This run uses the ASAP7 PDK with modified .lib files. The gates' delay, capacitance and power values were changed, so the results differ from those of the original ASAP7. The other PDK files (.lef, .gds, wire RC) are unchanged.

### src/rtl/soc_bus_arbiter_if.sv
// Bundle of the two master request/response ports and the shared interconnect bus.
// master: arbiter side; slave: the masters and interconnect facing the arbiter.
interface soc_bus_arbiter_if #(
    parameter int unsigned AW = 19,
    parameter int unsigned DW = 19
);
    logic          m0_valid;
    logic          m0_write;
    logic [AW-1:0] m0_addr;
    logic [DW-1:0] m0_wdata;
    logic          m0_lock;
    logic          m0_ready;
    logic [DW-1:0] m0_rdata;

    logic          m1_valid;
    logic          m1_write;
    logic [AW-1:0] m1_addr;
    logic [DW-1:0] m1_wdata;
    logic          m1_lock;
    logic          m1_ready;
    logic [DW-1:0] m1_rdata;

    logic          bus_valid;
    logic          bus_write;
    logic [AW-1:0] bus_addr;
    logic [DW-1:0] bus_wdata;
    logic [DW-1:0] bus_rdata;
    logic          grant_id;
    logic          busy;

    modport master (
        input  m0_valid, m0_write, m0_addr, m0_wdata, m0_lock,
        output m0_ready, m0_rdata,
        input  m1_valid, m1_write, m1_addr, m1_wdata, m1_lock,
        output m1_ready, m1_rdata,
        output bus_valid, bus_write, bus_addr, bus_wdata,
        input  bus_rdata,
        output grant_id, busy
    );

    modport slave (
        output m0_valid, m0_write, m0_addr, m0_wdata, m0_lock,
        input  m0_ready, m0_rdata,
        output m1_valid, m1_write, m1_addr, m1_wdata, m1_lock,
        input  m1_ready, m1_rdata,
        input  bus_valid, bus_write, bus_addr, bus_wdata,
        output bus_rdata,
        input  grant_id, busy
    );
endinterface

### src/rtl/soc_bus_arbiter.sv
// Two-master round-robin arbiter with locked bursts, programmable access time and
// registered read-data return in front of the SoC address-decode interconnect.
module soc_bus_arbiter #(
    parameter int unsigned AW          = 19,
    parameter int unsigned DW          = 19,
    parameter int unsigned WAIT_CYCLES = 1,
    parameter int unsigned MAX_BURST   = 4
) (
    input logic               clk,
    input logic               rst_n,
    soc_bus_arbiter_if.master bif
);
    localparam int unsigned   WCW        = (WAIT_CYCLES > 1) ? $clog2(WAIT_CYCLES) : 1;
    localparam int unsigned   BCW        = $clog2(MAX_BURST + 1);
    localparam logic [WCW-1:0] WCNT_LOAD  = WCW'(WAIT_CYCLES - 1);
    localparam logic [BCW-1:0] BURST_LAST = BCW'(MAX_BURST - 1);

    typedef enum logic [1:0] {
        IDLE,
        ACCESS,
        RESP
    } state_t;

    state_t         state_q, state_d;
    logic [WCW-1:0] wcnt_q, wcnt_d;
    logic [BCW-1:0] burst_cnt_q, burst_cnt_d;
    logic           lock_act_q, lock_act_d;
    logic           lock_owner_q, lock_owner_d;
    logic           last_id_q, last_id_d;
    logic           grant_id_q, grant_id_d;
    logic           bus_valid_q, bus_valid_d;
    logic           bus_write_q, bus_write_d;
    logic [AW-1:0]  bus_addr_q, bus_addr_d;
    logic [DW-1:0]  bus_wdata_q, bus_wdata_d;
    logic           m0_ready_q, m0_ready_d;
    logic           m1_ready_q, m1_ready_d;
    logic [DW-1:0]  m0_rdata_q, m0_rdata_d;
    logic [DW-1:0]  m1_rdata_q, m1_rdata_d;
    logic           busy_q, busy_d;

    logic           take;
    logic           sel_id;
    logic           owner_valid;

    always_ff @(posedge clk or negedge rst_n) begin
        if (!rst_n) begin
            state_q      <= IDLE;
            wcnt_q       <= '0;
            burst_cnt_q  <= '0;
            lock_act_q   <= 1'b0;
            lock_owner_q <= 1'b0;
            last_id_q    <= 1'b1;
            grant_id_q   <= 1'b0;
            bus_valid_q  <= 1'b0;
            bus_write_q  <= 1'b0;
            bus_addr_q   <= '0;
            bus_wdata_q  <= '0;
            m0_ready_q   <= 1'b0;
            m1_ready_q   <= 1'b0;
            m0_rdata_q   <= '0;
            m1_rdata_q   <= '0;
            busy_q       <= 1'b0;
        end else begin
            state_q      <= state_d;
            wcnt_q       <= wcnt_d;
            burst_cnt_q  <= burst_cnt_d;
            lock_act_q   <= lock_act_d;
            lock_owner_q <= lock_owner_d;
            last_id_q    <= last_id_d;
            grant_id_q   <= grant_id_d;
            bus_valid_q  <= bus_valid_d;
            bus_write_q  <= bus_write_d;
            bus_addr_q   <= bus_addr_d;
            bus_wdata_q  <= bus_wdata_d;
            m0_ready_q   <= m0_ready_d;
            m1_ready_q   <= m1_ready_d;
            m0_rdata_q   <= m0_rdata_d;
            m1_rdata_q   <= m1_rdata_d;
            busy_q       <= busy_d;
        end
    end

    always_comb begin
        state_d      = state_q;
        wcnt_d       = wcnt_q;
        burst_cnt_d  = burst_cnt_q;
        lock_act_d   = lock_act_q;
        lock_owner_d = lock_owner_q;
        last_id_d    = last_id_q;
        grant_id_d   = grant_id_q;
        bus_valid_d  = bus_valid_q;
        bus_write_d  = bus_write_q;
        bus_addr_d   = bus_addr_q;
        bus_wdata_d  = bus_wdata_q;
        m0_ready_d   = 1'b0;
        m1_ready_d   = 1'b0;
        m0_rdata_d   = m0_rdata_q;
        m1_rdata_d   = m1_rdata_q;
        take         = 1'b0;
        sel_id       = 1'b0;
        owner_valid  = lock_owner_q ? bif.m1_valid : bif.m0_valid;

        unique case (state_q)
            IDLE: begin
                // A lock only survives while its owner keeps requesting and has burst budget left.
                if (lock_act_q && owner_valid && (burst_cnt_q < BURST_LAST)) begin
                    take        = 1'b1;
                    sel_id      = lock_owner_q;
                    burst_cnt_d = burst_cnt_q + BCW'(1);
                end else begin
                    lock_act_d  = 1'b0;
                    burst_cnt_d = '0;
                    if (bif.m0_valid && bif.m1_valid) begin
                        take   = 1'b1;
                        sel_id = ~last_id_q;
                    end else if (bif.m0_valid) begin
                        take   = 1'b1;
                        sel_id = 1'b0;
                    end else if (bif.m1_valid) begin
                        take   = 1'b1;
                        sel_id = 1'b1;
                    end
                end
                if (take) begin
                    grant_id_d  = sel_id;
                    bus_write_d = sel_id ? bif.m1_write : bif.m0_write;
                    bus_addr_d  = sel_id ? bif.m1_addr  : bif.m0_addr;
                    bus_wdata_d = sel_id ? bif.m1_wdata : bif.m0_wdata;
                    bus_valid_d = 1'b1;
                    wcnt_d      = WCNT_LOAD;
                    state_d     = ACCESS;
                end
            end
            ACCESS: begin
                if (wcnt_q != '0) begin
                    wcnt_d = wcnt_q - WCW'(1);
                end else begin
                    bus_valid_d = 1'b0;
                    state_d     = RESP;
                    if (grant_id_q) begin
                        m1_ready_d = 1'b1;
                        if (!bus_write_q) m1_rdata_d = bif.bus_rdata;
                    end else begin
                        m0_ready_d = 1'b1;
                        if (!bus_write_q) m0_rdata_d = bif.bus_rdata;
                    end
                end
            end
            RESP: begin
                last_id_d    = grant_id_q;
                lock_act_d   = grant_id_q ? bif.m1_lock : bif.m0_lock;
                lock_owner_d = grant_id_q;
                state_d      = IDLE;
            end
            default: state_d = IDLE;
        endcase

        busy_d = (state_d != IDLE);
    end

    assign bif.bus_valid = bus_valid_q;
    assign bif.bus_write = bus_write_q;
    assign bif.bus_addr  = bus_addr_q;
    assign bif.bus_wdata = bus_wdata_q;
    assign bif.m0_ready  = m0_ready_q;
    assign bif.m1_ready  = m1_ready_q;
    assign bif.m0_rdata  = m0_rdata_q;
    assign bif.m1_rdata  = m1_rdata_q;
    assign bif.grant_id  = grant_id_q;
    assign bif.busy      = busy_q;
endmodule

### src/flat_wrapper.sv
// flat-port wrapper written by rule: the top's interface ports become plain ports
module soc_bus_arbiter_flat 
#(
    parameter int unsigned AW          = 19,
    parameter int unsigned DW          = 19,
    parameter int unsigned WAIT_CYCLES = 1,
    parameter int unsigned MAX_BURST   = 4
)
  (clk, rst_n, bif_m0_valid, bif_m0_write, bif_m0_addr, bif_m0_wdata, bif_m0_lock, bif_m0_ready, bif_m0_rdata, bif_m1_valid, bif_m1_write, bif_m1_addr, bif_m1_wdata, bif_m1_lock, bif_m1_ready, bif_m1_rdata, bif_bus_valid, bif_bus_write, bif_bus_addr, bif_bus_wdata, bif_bus_rdata, bif_grant_id, bif_busy);
  soc_bus_arbiter_if #(.AW(AW), .DW(DW)) bif_i ();
  input logic clk;
  input logic rst_n;
  input wire logic [$bits(bif_i.m0_valid)-1:0] bif_m0_valid;
  input wire logic [$bits(bif_i.m0_write)-1:0] bif_m0_write;
  input wire logic [$bits(bif_i.m0_addr)-1:0] bif_m0_addr;
  input wire logic [$bits(bif_i.m0_wdata)-1:0] bif_m0_wdata;
  input wire logic [$bits(bif_i.m0_lock)-1:0] bif_m0_lock;
  output wire logic [$bits(bif_i.m0_ready)-1:0] bif_m0_ready;
  output wire logic [$bits(bif_i.m0_rdata)-1:0] bif_m0_rdata;
  input wire logic [$bits(bif_i.m1_valid)-1:0] bif_m1_valid;
  input wire logic [$bits(bif_i.m1_write)-1:0] bif_m1_write;
  input wire logic [$bits(bif_i.m1_addr)-1:0] bif_m1_addr;
  input wire logic [$bits(bif_i.m1_wdata)-1:0] bif_m1_wdata;
  input wire logic [$bits(bif_i.m1_lock)-1:0] bif_m1_lock;
  output wire logic [$bits(bif_i.m1_ready)-1:0] bif_m1_ready;
  output wire logic [$bits(bif_i.m1_rdata)-1:0] bif_m1_rdata;
  output wire logic [$bits(bif_i.bus_valid)-1:0] bif_bus_valid;
  output wire logic [$bits(bif_i.bus_write)-1:0] bif_bus_write;
  output wire logic [$bits(bif_i.bus_addr)-1:0] bif_bus_addr;
  output wire logic [$bits(bif_i.bus_wdata)-1:0] bif_bus_wdata;
  input wire logic [$bits(bif_i.bus_rdata)-1:0] bif_bus_rdata;
  output wire logic [$bits(bif_i.grant_id)-1:0] bif_grant_id;
  output wire logic [$bits(bif_i.busy)-1:0] bif_busy;
  assign bif_i.m0_valid = bif_m0_valid;
  assign bif_i.m0_write = bif_m0_write;
  assign bif_i.m0_addr = bif_m0_addr;
  assign bif_i.m0_wdata = bif_m0_wdata;
  assign bif_i.m0_lock = bif_m0_lock;
  assign bif_m0_ready = bif_i.m0_ready;
  assign bif_m0_rdata = bif_i.m0_rdata;
  assign bif_i.m1_valid = bif_m1_valid;
  assign bif_i.m1_write = bif_m1_write;
  assign bif_i.m1_addr = bif_m1_addr;
  assign bif_i.m1_wdata = bif_m1_wdata;
  assign bif_i.m1_lock = bif_m1_lock;
  assign bif_m1_ready = bif_i.m1_ready;
  assign bif_m1_rdata = bif_i.m1_rdata;
  assign bif_bus_valid = bif_i.bus_valid;
  assign bif_bus_write = bif_i.bus_write;
  assign bif_bus_addr = bif_i.bus_addr;
  assign bif_bus_wdata = bif_i.bus_wdata;
  assign bif_i.bus_rdata = bif_bus_rdata;
  assign bif_grant_id = bif_i.grant_id;
  assign bif_busy = bif_i.busy;
  soc_bus_arbiter #(.AW(AW), .DW(DW), .WAIT_CYCLES(WAIT_CYCLES), .MAX_BURST(MAX_BURST)) u_core (.clk(clk), .rst_n(rst_n), .bif(bif_i));
endmodule
### config.mk
export PLATFORM = asap7
export DESIGN_NAME = soc_bus_arbiter_flat
export DESIGN_NICKNAME = d
export VERILOG_FILES = /design/src/rtl/soc_bus_arbiter_if.sv /design/src/rtl/soc_bus_arbiter.sv /design/src/flat_wrapper.sv
export SDC_FILE = /design/constraint.sdc
export NUM_CORES = 1
export LEC_CHECK = 0
export BC_NLDM_LIB_FILES = /design/modified/asap7sc7p5t_AO_RVT_FF_nldm_211120.lib /design/modified/asap7sc7p5t_INVBUF_RVT_FF_nldm_220122.lib /design/modified/asap7sc7p5t_OA_RVT_FF_nldm_211120.lib /design/modified/asap7sc7p5t_SIMPLE_RVT_FF_nldm_211120.lib /design/modified/asap7sc7p5t_SEQ_RVT_FF_nldm_220123.lib
export BUFFER_PORTS_ARGS = -buffer_cell BUFx4_ASAP7_75t_R
export CORE_UTILIZATION = 45
export CORNER = BC
export DETAILED_ROUTE_END_ITERATION = 10
export PLACE_DENSITY_LB_ADDON = 0.15
export SYNTH_ARGS = -nofsm -noshare
export SYNTH_HDL_FRONTEND = slang
export SYNTH_SLANG_ARGS = --single-unit
### constraint.sdc
# times in ps, capacitances in fF
create_clock -name clk -period 425 [get_ports clk]
set_input_delay 85 -clock clk [delete_from_list [all_inputs] [get_ports clk]]
set_output_delay 85 -clock clk [all_outputs]
set_load 0.5 [all_outputs]
### asap7_excerpts/config.mk
# From asap7/config.mk (excerpt)
# The design's config.mk overrides what is set with ?=.
export DONT_USE_CELLS          = *x1p*_ASAP7* *xp*_ASAP7*
export DONT_USE_CELLS          += SDF* ICG*
export IO_PLACER_H             ?= M4
export IO_PLACER_V             ?= M5
export MIN_ROUTING_LAYER       ?= M2
export MIN_CLK_ROUTING_LAYER   ?= M4
export MAX_ROUTING_LAYER       ?= M7
### asap7_excerpts/tech.lef
# From asap7/lef/asap7_tech_1x_201209.lef (excerpt)
LAYER M2
  TYPE ROUTING ;
  DIRECTION HORIZONTAL ;
  WIDTH 0.018 ;
  PITCH 0.045 0.036 ;
END M2
LAYER M3
  TYPE ROUTING ;
  DIRECTION VERTICAL ;
  PITCH 0.036 ;
  WIDTH 0.018 ;
END M3
LAYER M4
  TYPE ROUTING ;
  DIRECTION HORIZONTAL ;
  PITCH 0.048 ;
  WIDTH 0.024 ;
END M4
LAYER M5
  TYPE ROUTING ;
  DIRECTION VERTICAL ;
  PITCH 0.048 ;
  WIDTH 0.024 ;
END M5
LAYER M6
  TYPE ROUTING ;
  DIRECTION HORIZONTAL ;
  PITCH 0.064 ;
  WIDTH 0.032 ;
END M6
LAYER M7
  TYPE ROUTING ;
  DIRECTION VERTICAL ;
  PITCH 0.064 ;
  WIDTH 0.032 ;
  TYPE ROUTING ;
  DIRECTION VERTICAL ;
END M7
# From asap7/lef/asap7sc7p5t_28_R_1x_220121a.lef (excerpt)
SITE asap7sc7p5t
  CLASS CORE ;
  SIZE 0.054 BY 0.270 ;
END asap7sc7p5t
### asap7_excerpts/setRC.tcl
# From asap7/setRC.tcl (excerpt)
# kohm/um and fF/um, for estimates until the routed wires are extracted.
set_layer_rc -layer M2 -resistance 4.62311E-02 -capacitance 1.84542E-01
set_layer_rc -layer M3 -resistance 3.63251E-02 -capacitance 1.53955E-01
set_layer_rc -layer M4 -resistance 2.03083E-02 -capacitance 1.89434E-01
set_layer_rc -layer M5 -resistance 1.93005E-02 -capacitance 1.71593E-01
set_layer_rc -layer M6 -resistance 1.18619E-02 -capacitance 1.76146E-01
set_layer_rc -layer M7 -resistance 1.25311E-02 -capacitance 1.47030E-01
set_wire_rc -signal -resistance 3.23151E-02 -capacitance 1.73323E-01
set_wire_rc -clock -resistance 5.13971E-02 -capacitance 1.44549E-01
### asap7_excerpts/modified/cells.lib
/* modified .lib: these are not the original PDK's values */
/* Excerpt of the modified library that the flow read. It holds, for a selection of cell families,
   the type with the most instances after synthesis. It also covers part of the worst setup path
   after synthesis. Delay tables are given for some arcs of that path, cut to the rows and columns
   near its slews and loads. The other tables are samples, cut to their first index points. Units
   and nominal conditions, the same in each file, are given once. Everything else is left out. */
/* /design/modified/asap7sc7p5t_AO_RVT_FF_nldm_211120.lib (modified) */
library (asap7sc7p5t_AO_RVT_FF_nldm_211120) {
  delay_model : table_lookup;
  capacitive_load_unit (1,ff);
  leakage_power_unit : "1pW";
  time_unit : "1ps";
  voltage_unit : "1V";
  input_threshold_pct_fall : 50;
  input_threshold_pct_rise : 50;
  nom_voltage : 0.77;
  output_threshold_pct_fall : 50;
  output_threshold_pct_rise : 50;
  slew_lower_threshold_pct_fall : 10;
  slew_lower_threshold_pct_rise : 10;
  slew_upper_threshold_pct_fall : 90;
  slew_upper_threshold_pct_rise : 90;
  lu_table_template (delay_template_7x7_x1) {
    variable_1 : input_net_transition;
    variable_2 : total_output_net_capacitance;
  }
  cell (AO21x1_ASAP7_75t_R) {
    area : 0.08748;
    leakage_power () {
      value : 33.6262;
    }
    pin (Y) {
      direction : output;
      function : "(A1 * A2) + (B)";
      max_capacitance : 46.08;
      timing () {
        related_pin : "A1";
        timing_sense : positive_unate;
        timing_type : combinational;
        cell_rise (delay_template_7x7_x1) {
          index_1 ("5, 10");
          index_2 ("0.72, 1.44, 2.88");
          values ( \
            "20.058, 23.7582, 30.386", \
            "21.4862, 25.1925, 31.8114" \
          );
        }
      }
    }
    pin (A1) {
      direction : input;
      capacitance : 0.725409;
    }
    pin (A2) {
      direction : input;
      capacitance : 0.741982;
    }
    pin (B) {
      direction : input;
      capacitance : 0.742322;
    }
  }
}
/* /design/modified/asap7sc7p5t_INVBUF_RVT_FF_nldm_220122.lib (modified) */
library (asap7sc7p5t_INVBUF_RVT_FF_nldm_211120) {
  lu_table_template (delay_template_7x7_x1) {
    variable_1 : input_net_transition;
    variable_2 : total_output_net_capacitance;
  }
  cell (BUFx2_ASAP7_75t_R) {
    area : 0.0729;
    leakage_power () {
      value : 65.2339;
    }
    pin (Y) {
      direction : output;
      function : "A";
      max_capacitance : 92.16;
      timing () {
        related_pin : "A";
        timing_sense : positive_unate;
        timing_type : combinational;
        cell_rise (delay_template_7x7_x1) {
          index_1 ("5, 10, 20");
          index_2 ("1.44, 2.88");
          values ( \
            "15.5279, 18.3264", \
            "17.3938, 20.1851", \
            "20.7003, 23.4742" \
          );
        }
      }
    }
    pin (A) {
      direction : input;
      capacitance : 0.669369;
    }
  }
  cell (BUFx4f_ASAP7_75t_R) {
    area : 0.11664;
    pin (Y) {
      direction : output;
      function : "A";
      max_capacitance : 184.32;
      timing () {
        related_pin : "A";
        timing_sense : positive_unate;
        timing_type : combinational;
        cell_rise (delay_template_7x7_x1) {
          index_1 ("5, 10, 20, 40");
          index_2 ("11.52, 23.04");
          values ( \
            "22.6994, 32.1619", \
            "24.5455, 34.0025", \
            "27.7228, 37.1463", \
            "32.1887, 41.6461" \
          );
        }
      }
    }
    pin (A) {
      direction : input;
      capacitance : 1.26434;
    }
  }
  cell (INVx1_ASAP7_75t_R) {
    area : 0.04374;
    leakage_power () {
      value : 22.5052;
    }
    pin (Y) {
      direction : output;
      function : "!A";
      max_capacitance : 46.08;
      timing () {
        related_pin : "A";
        timing_sense : negative_unate;
        timing_type : combinational;
        cell_rise (delay_template_7x7_x1) {
          index_1 ("5, 10");
          index_2 ("0.72, 1.44");
          values ( \
            "9.42095, 13.0031", \
            "12.1019, 16.0535" \
          );
        }
      }
    }
    pin (A) {
      direction : input;
      capacitance : 0.670042;
    }
  }
}
/* /design/modified/asap7sc7p5t_OA_RVT_FF_nldm_211120.lib (modified) */
library (asap7sc7p5t_OA_RVT_FF_nldm_211120) {
  lu_table_template (delay_template_7x7_x1) {
    variable_1 : input_net_transition;
    variable_2 : total_output_net_capacitance;
  }
  power_lut_template (power_template_7x7_x1) {
    variable_1 : input_transition_time;
    variable_2 : total_output_net_capacitance;
  }
  cell (OA211x2_ASAP7_75t_R) {
    area : 0.11664;
    pin (Y) {
      direction : output;
      function : "(A1 * B * C) + (A2 * B * C)";
      max_capacitance : 92.16;
      timing () {
        related_pin : "A2";
        timing_sense : positive_unate;
        timing_type : combinational;
        cell_rise (delay_template_7x7_x1) {
          index_1 ("20, 40, 80, 160");
          index_2 ("1.44, 2.88");
          values ( \
            "23.6337, 26.5603", \
            "27.9253, 30.9258", \
            "33.6006, 36.6383", \
            "40.6372, 43.8211" \
          );
        }
      }
    }
    pin (A1) {
      direction : input;
      capacitance : 0.790102;
    }
    pin (A2) {
      direction : input;
      capacitance : 0.832812;
    }
    pin (B) {
      direction : input;
      capacitance : 0.638045;
    }
    pin (C) {
      direction : input;
      capacitance : 0.653001;
    }
  }
  cell (OA31x2_ASAP7_75t_R) {
    area : 0.2187;
    leakage_power () {
      value : 102.815;
    }
    pin (Y) {
      direction : output;
      function : "(A1 * B1) + (A2 * B1) + (A3 * B1)";
      max_capacitance : 92.16;
      timing () {
        related_pin : "A2";
        timing_sense : positive_unate;
        timing_type : combinational;
        cell_rise (delay_template_7x7_x1) {
          index_1 ("5, 10, 20, 40, 80");
          index_2 ("1.44, 2.88");
          values ( \
            "20.0652, 22.8776", \
            "21.3799, 24.2051", \
            "24.4284, 27.2178", \
            "29.5195, 32.3599", \
            "36.5525, 39.4787" \
          );
        }
      }
      internal_power () {
        related_pin : "B1";
        when : "(!A1 * !A2 * A3)";
        rise_power (power_template_7x7_x1) {
          index_1 ("5, 10, 20");
          index_2 ("1.44, 2.88");
          values ( \
            "0.253285, 0.261255", \
            "0.249122, 0.256957", \
            "0.245595, 0.251162" \
          );
        }
      }
    }
    pin (A1) {
      direction : input;
      capacitance : 1.42621;
    }
    pin (A2) {
      direction : input;
      capacitance : 1.4325;
    }
    pin (A3) {
      direction : input;
      capacitance : 1.69169;
    }
    pin (B1) {
      direction : input;
      capacitance : 0.811999;
    }
  }
}
/* /design/modified/asap7sc7p5t_SIMPLE_RVT_FF_nldm_211120.lib (modified) */
library (asap7sc7p5t_SIMPLE_RVT_FF_nldm_250407) {
  lu_table_template (delay_template_7x7) {
    variable_1 : input_net_transition;
    variable_2 : total_output_net_capacitance;
  }
  power_lut_template (power_template_7x7) {
    variable_1 : input_transition_time;
    variable_2 : total_output_net_capacitance;
  }
  cell (AND4x1_ASAP7_75t_R) {
    area : 0.10206;
    cell_leakage_power : 27.382;
    leakage_power () {
      value : 27.382;
    }
    pin (Y) {
      direction : output;
      function : "(A * B * C * D)";
      max_capacitance : 46.08;
      timing () {
        related_pin : "A";
        timing_sense : positive_unate;
        timing_type : combinational;
        cell_rise (delay_template_7x7) {
          index_1 ("5, 10, 20");
          index_2 ("0.72, 1.44, 2.88");
          values ( \
            "23.6025, 27.1803, 33.1861", \
            "25.038, 28.6141, 34.6049", \
            "28.251, 31.811, 37.7837" \
          );
        }
      }
    }
    pin (A) {
      direction : input;
      capacitance : 0.76938;
    }
    pin (B) {
      direction : input;
      capacitance : 0.718215;
    }
    pin (C) {
      direction : input;
      capacitance : 0.71617;
    }
    pin (D) {
      direction : input;
      capacitance : 0.737166;
    }
  }
  cell (NAND2x1_ASAP7_75t_R) {
    area : 0.08748;
    cell_leakage_power : 29.2091;
    leakage_power () {
      value : 29.2091;
    }
    pin (Y) {
      direction : output;
      function : "(!A) + (!B)";
      max_capacitance : 46.08;
      timing () {
        related_pin : "A";
        timing_sense : negative_unate;
        timing_type : combinational;
        cell_rise (delay_template_7x7) {
          index_1 ("5, 10");
          index_2 ("0.72, 1.44, 2.88");
          values ( \
            "9.30593, 11.7086, 16.3792", \
            "11.2728, 13.6898, 18.3922" \
          );
        }
      }
      internal_power () {
        related_pin : "B";
        rise_power (power_template_7x7) {
          index_1 ("5, 10, 20");
          index_2 ("0.72, 1.44");
          values ( \
            "0.235683, 0.257677", \
            "0.214957, 0.234039", \
            "0.207629, 0.219045" \
          );
        }
      }
    }
    pin (A) {
      direction : input;
      capacitance : 1.34872;
    }
    pin (B) {
      direction : input;
      capacitance : 1.35069;
    }
  }
  cell (NOR2x1_ASAP7_75t_R) {
    area : 0.08748;
    cell_leakage_power : 19.7253;
    leakage_power () {
      value : 19.7253;
    }
    pin (Y) {
      direction : output;
      function : "(!A * !B)";
      max_capacitance : 46.08;
      timing () {
        related_pin : "B";
        timing_sense : negative_unate;
        timing_type : combinational;
        cell_rise (delay_template_7x7) {
          index_1 ("40, 80");
          index_2 ("0.72, 1.44");
          values ( \
            "20.3327, 26.7373", \
            "25.8277, 34.2129" \
          );
        }
      }
    }
    pin (A) {
      direction : input;
      capacitance : 1.57969;
    }
    pin (B) {
      direction : input;
      capacitance : 1.60108;
    }
  }
  cell (OR4x1_ASAP7_75t_R) {
    area : 0.10206;
    cell_leakage_power : 43.0228;
    leakage_power () {
      value : 43.0228;
    }
    pin (Y) {
      direction : output;
      function : "(A) + (B) + (C) + (D)";
      max_capacitance : 46.08;
      timing () {
        related_pin : "A";
        timing_sense : positive_unate;
        timing_type : combinational;
        cell_rise (delay_template_7x7) {
          index_1 ("5, 10");
          index_2 ("0.72, 1.44, 2.88");
          values ( \
            "16.3119, 19.6799, 25.9963", \
            "18.6426, 22.0147, 28.3495" \
          );
        }
      }
    }
    pin (A) {
      direction : input;
      capacitance : 0.65693;
    }
    pin (B) {
      direction : input;
      capacitance : 0.613645;
    }
    pin (C) {
      direction : input;
      capacitance : 0.612334;
    }
    pin (D) {
      direction : input;
      capacitance : 0.630443;
    }
  }
  cell (TIEHIx1_ASAP7_75t_R) {
    area : 0.04374;
    cell_leakage_power : 0.501611;
    leakage_power () {
      value : 0.501611;
    }
    pin (H) {
      direction : output;
      function : "1";
    }
  }
}
/* /design/modified/asap7sc7p5t_SEQ_RVT_FF_nldm_220123.lib (modified) */
library (asap7sc7p5t_SEQ_RVT_FF_nldm_220123) {
  lu_table_template (delay_template_7x7) {
    variable_1 : input_net_transition;
    variable_2 : total_output_net_capacitance;
  }
  power_lut_template (passive_power_template_7x1) {
    variable_1 : input_transition_time;
  }
  cell (DFFASRHQNx1_ASAP7_75t_R) {
    area : 0.37908;
    leakage_power () {
      value : 143.003;
    }
    pin (QN) {
      direction : output;
      function : "IQN";
      max_capacitance : 46.08;
      timing () {
        related_pin : "CLK";
        timing_sense : non_unate;
        timing_type : rising_edge;
        cell_fall (delay_template_7x7) {
          index_1 ("5, 10");
          index_2 ("2.88, 5.76, 11.52");
          values ( \
            "88.37, 106.577, 135.94", \
            "91.2766, 109.478, 138.84" \
          );
        }
      }
    }
    pin (CLK) {
      direction : input;
      capacitance : 0.72957;
      internal_power () {
        when : "(!D * !RESETN * !SETN * !QN)";
        rise_power (passive_power_template_7x1) {
          index_1 ("5, 10, 20");
          values ( \
            "0.458265, 0.451634, 0.445212" \
          );
        }
      }
    }
    pin (D) {
      direction : input;
      capacitance : 0.903972;
    }
    pin (RESETN) {
      direction : input;
      capacitance : 1.16422;
    }
    pin (SETN) {
      direction : input;
      capacitance : 1.68847;
    }
    ff (IQN,IQNN) {
      clear : "!SETN";
      clocked_on : "CLK";
      next_state : "!D";
      preset : "!RESETN";
    }
  }
}
The following results are with the modified .lib, not the original.
== Cells and area after synthesis, for the excerpt's cell types ==
{| class="wikitable"
|+ Instances and area
! cell type !! count !! total area (sq um)
|-
| DFFASRHQNx1 || 89 || 33.738
|-
| INVx1 || 85 || 3.718
|-
| NAND2x1 || 80 || 6.998
|-
| OA31x2 || 78 || 17.059
|-
| AND4x1 || 42 || 4.287
|-
| BUFx2 || 23 || 1.677
|-
| AO21x1 || 4 || 0.350
|-
| BUFx4f || 2 || 0.233
|-
| OR4x1 || 2 || 0.204
|-
| OA211x2 || 1 || 0.117
|-
| NOR2x1 || 1 || 0.087
|-
| TIEHIx1 || 1 || 0.044
|-
| other types (18) || 83 || 8.748
|-
| all cells || 491 || 77.259
|}

== Worst setup path after synthesis, arc by arc ==
No wires, ideal clock.

* Path kind: register to register
* Launch clock arrival: 0.0 ps

{| class="wikitable"
|+ Arcs
! cell type !! timing arc !! edge in and out !! slew at the input (ps) !! load capacitance (fF) !! cell delay (ps)
|-
| DFFASRHQNx1 || CLK->QN || rise->fall || 0.0 || 5.33 || 101.0
|-
| NOR2x1 || B->Y || fall->rise || 72.7 || 1.43 || 32.8
|-
| OA211x2 || A2->Y || rise->rise || 43.6 || 0.67 || 26.8
|-
| BUFx2 || A->Y || rise->rise || 8.8 || 2.60 || 19.2
|-
| BUFx4f || A->Y || rise->rise || 13.2 || 13.95 || 27.6
|-
| BUFx4f || A->Y || rise->rise || 29.0 || 14.09 || 31.8
|-
| OA31x2 || A2->Y || rise->rise || 29.7 || 1.41 || 26.8
|-
| OA31x2 || A2->Y || rise->rise || 10.8 || 0.90 || 20.6
|}

* Arrival time: 286.6 ps
* Required time: 396.9 ps
* Path slack: 110.3 ps

The following results are with the modified .lib, not the original.
==> metrics.md <==
| Metric | Value |
|---|---|
| Outcome | completed |
| CP startpoint | u_core.state_q[1] |
| Top post-synthesis cells by count | DFFASRHQNx1 (89), INVx1 (85), NAND2x1 (80), OA31x2 (78), AND4x1 (42) |
| # IOs | about 190 |
| Largest net degree at the start of global routing | 59 |
| Share of layout cells above drive strength 1 | between 40% and 50% |
| Nets | 845 |
| DRC | 0 |
| Vias/cell | 6.42 |
| Fillcell total | between 800 and 900 |
| Core area | around 170 um2 |
| Drt total wl | 1.65 mm |
| HPWL Detailed | between 1 and 1.5 mm |
| Fin Hold WS | between 10 and 15 ps |
| Post-Synthesis Cells | slightly below 500 |
| Post-DR wirelength/cell | slightly below 2 um |
| Setup Buffers After CTS | 0 |
| Setup CP Type | register to register |
| Global-route wire length before repair | roughly 2.6 mm |
| Tmin final | about 370 ps |
| Count leader, synth | DFFASRHQNx1 |
| Cts hold-fix bufs | 0 |
| CTS Buffer Depth | 2 |
| Die Span X | between 15 and 20 um |
| RSZ-0062 raised after global routing | no |
| Row count | 48 |
| Post-synthesis cell area | roughly 77 um2 |
| Fin crit share | 86.4% |
| Clk root buf | BUFx4 |
| Syn avg cell area | ~0.16 um2 |
| Resized cells post-CTS | 0 |
| Synth async-reset ratio | 100% |
| Arrival time of the worst setup path | between 400 and 500 ps |
| IO Port Bufs | between 150 and 200 |
| Worst-Margin Slew | around 200 ps |
| Worst Path Required | between 400 and 500 ps |
| Sequential-to-total area share from yosys stat | between 40% and 50% |
| GP Congestion | 0.584 |
| Antenna-violating nets left | 0 |
| Die Span Y | between 15 and 20 um |
| Number of global-route vias before repair | 5289 |
| VDD IR max | around 6.0 mV |
| Ant. Diodes | 0 |
| Clock-pin slew on the worst setup and hold paths | 31 ps |
| CP Max Fanout | 47 |
| Yosys cell types | 30 |
| Worst r2r src | u_core.state_q[1] |
| Synth warnings | 1 |
| Pre-Repair DR Iteration Count | 4 |
| Die area | between 200 and 250 um2 |
| CTS Buf Count | 9 |
| PwrDens | between 20000 and 25000 nW/um2 |
| Crit. End Element | register |
| Overflow after GRT | 0 |
| Max-slew violations | 0 |
| CTS H-tree lvls | 3 |
| RR Endpoint | u_core.bif.bus_addr[2] |
| Synth Register Bits | 89 |
| Gr usage total | 8.93% |
| Lkg Pwr | between 30 and 40 nW |
| Synth top area share | between 40% and 50% |
| Worst R2R Path Depth | 4 |
| Total number of vias | approximately 5400 |
| Max Cap Viol | 0 |
| Clock sinks | 89 |
| Area contributors post-synth | DFFASRHQNx1 (44%), OA31x2 (22%), NAND2x1 (9.1%) |
| Worst Setup EP | u_core.bif.bus_addr[2] |
| CTS tree | built |
| Synth Flop Type | DFFASRHQNx1 |
| Startpoint Class | register |
| Hold Vio Cnt, Final | 0 |
| Final setup viols | 0 |
| Area grow syn2layout | 33.5% |
| R2R Setup Slk | slightly below 60 ps |
| Clock skew | slightly above 5 ps |
| Fmax | 2720 MHz |
| Starting Density | around 46% |
| Hold WC Path Type | input pin to async pin |
| Clk Latency, worst-skew pair | between 60 and 70 ps |
| Slew HR | a little over a third |
| TNS Setup | 0 ps |
| Yosys top cell by area | DFFASRHQNx1 |
| DR iter-0 viols | 88 |
==> placed cells by master, fill, tap and decap left out <==
cell type / n
OR3x2: 1
BUFx6f: 12
OA211x2: 1
AO211x2: 1
AO31x2: 1
BUFx16f: 2
NOR2x1: 1
OR2x2: 2
INVx1: 85
AOI21x1: 2
BUFx4: 194
INVx3: 2
AND3x1: 3
OA21x2: 38
TIEHIx1: 89
AND2x2: 5
BUFx3: 2
CKINVDCx8: 1
OAI21x1: 3
AO21x1: 3
DFFASRHQNx1: 89
NAND2x1: 80
CKINVDCx5p33: 2
OA31x2: 78
AND4x1: 41
INVx2: 2
INVx4: 1
OR4x2: 2
AO32x1: 1
AO21x2: 2
AND4x2: 1
==> through the flow <==
stage	total power, W	worst slack (ps)	util [%]	std cells	cell area, um2
after CTS	0.00244	66.8	60.9	843	103
after detailed placement	0.00216	74.2	59.2	827	100
after floorplan	0.00178	110	-	579	81.1
final	0.00243	57.6	60.9	843	103
after global routing	0.00250	50.7	60.9	843	103
after global placement	0.00215	73.6	59.2	827	100
==> sequential cells by signal, summed over array words and instances, names as in the netlist, 2 cells and up <==
| register | flops |
|---|---|
| u_core.bif.bus_addr | 19 |
| u_core.bif.bus_wdata | 19 |
| u_core.bif.m0_rdata | 19 |
| u_core.bif.m1_rdata | 19 |
| u_core.burst_cnt_q | 2 |
| u_core.state_q | 2 |
==> worst min path at each step <==
stage                     cells past startpoint  slack, ps                       to                 start
after floorplan                               0         36         u_core.last_id_q                 rst_n
after global placement                        1         72     u_core.bif.bus_valid  u_core.bif.bus_valid
after detailed placement                      1         72     u_core.bif.bus_valid  u_core.bif.bus_valid
after CTS                                     1         21  u_core.bif.m1_rdata[11]                 rst_n
after global routing                          1         17  u_core.bif.m1_rdata[11]                 rst_n
final                                         1         12  u_core.bif.m1_rdata[11]                 rst_n
==> final cells by class <==
| class | instances | area (um2) | area share, % |
|---|---|---|---|
| multi-input combinational | 266 | 35.3 | 34.2 |
| tap | 96 | 2.80 | 2.71 |
| clock buffer | 13 | 1.81 | 1.75 |
| tie | 89 | 3.89 | 3.78 |
| sequential | 89 | 33.7 | 32.7 |
| inverter | 90 | 4.07 | 3.95 |
| timing repair buffer | 197 | 20.6 | 19.9 |
| clock inverter | 3 | 0.962 | 0.933 |
==> worst max-delay path, stage by stage (launching register included) <==
cell and delay, ps:
DFFASRHQNx1 130, NAND2x1 51, AO21x2 46, BUFx6f 44
OA31x2 45
==> cells by family after synthesis <==
kind of cell | Yosys count | share of synthesized area (%)
other | 1 | 0.0566
DFF | 89 | 43.7
AOI/OAI and AO/OA | 130 | 29.3
and+or+nand+nor | 136 | 16.2
buffers and inverters | 135 | 10.7
==> routing by layer <==
layer  vias to the layer above  GRT usage (%)  routed length (um)
M6                           0              0                   2
M2                        2912           19.5                 605
M3                         326           17.0                 777
M4                         116           3.24                 160
M5                           2           4.31                 107
M7                           -              0                   0
M1                        2058              -                   -
==> report_power, final <==
group | total [W] | switching, W | internal (W)
registers | 0.000920 | 0.000147 | 0.000774
logic | 0.00122 | 0.000503 | 0.000719
clock network | 0.000284 | 0.000152 | 0.000132
(Power assumes the default switching activity.)
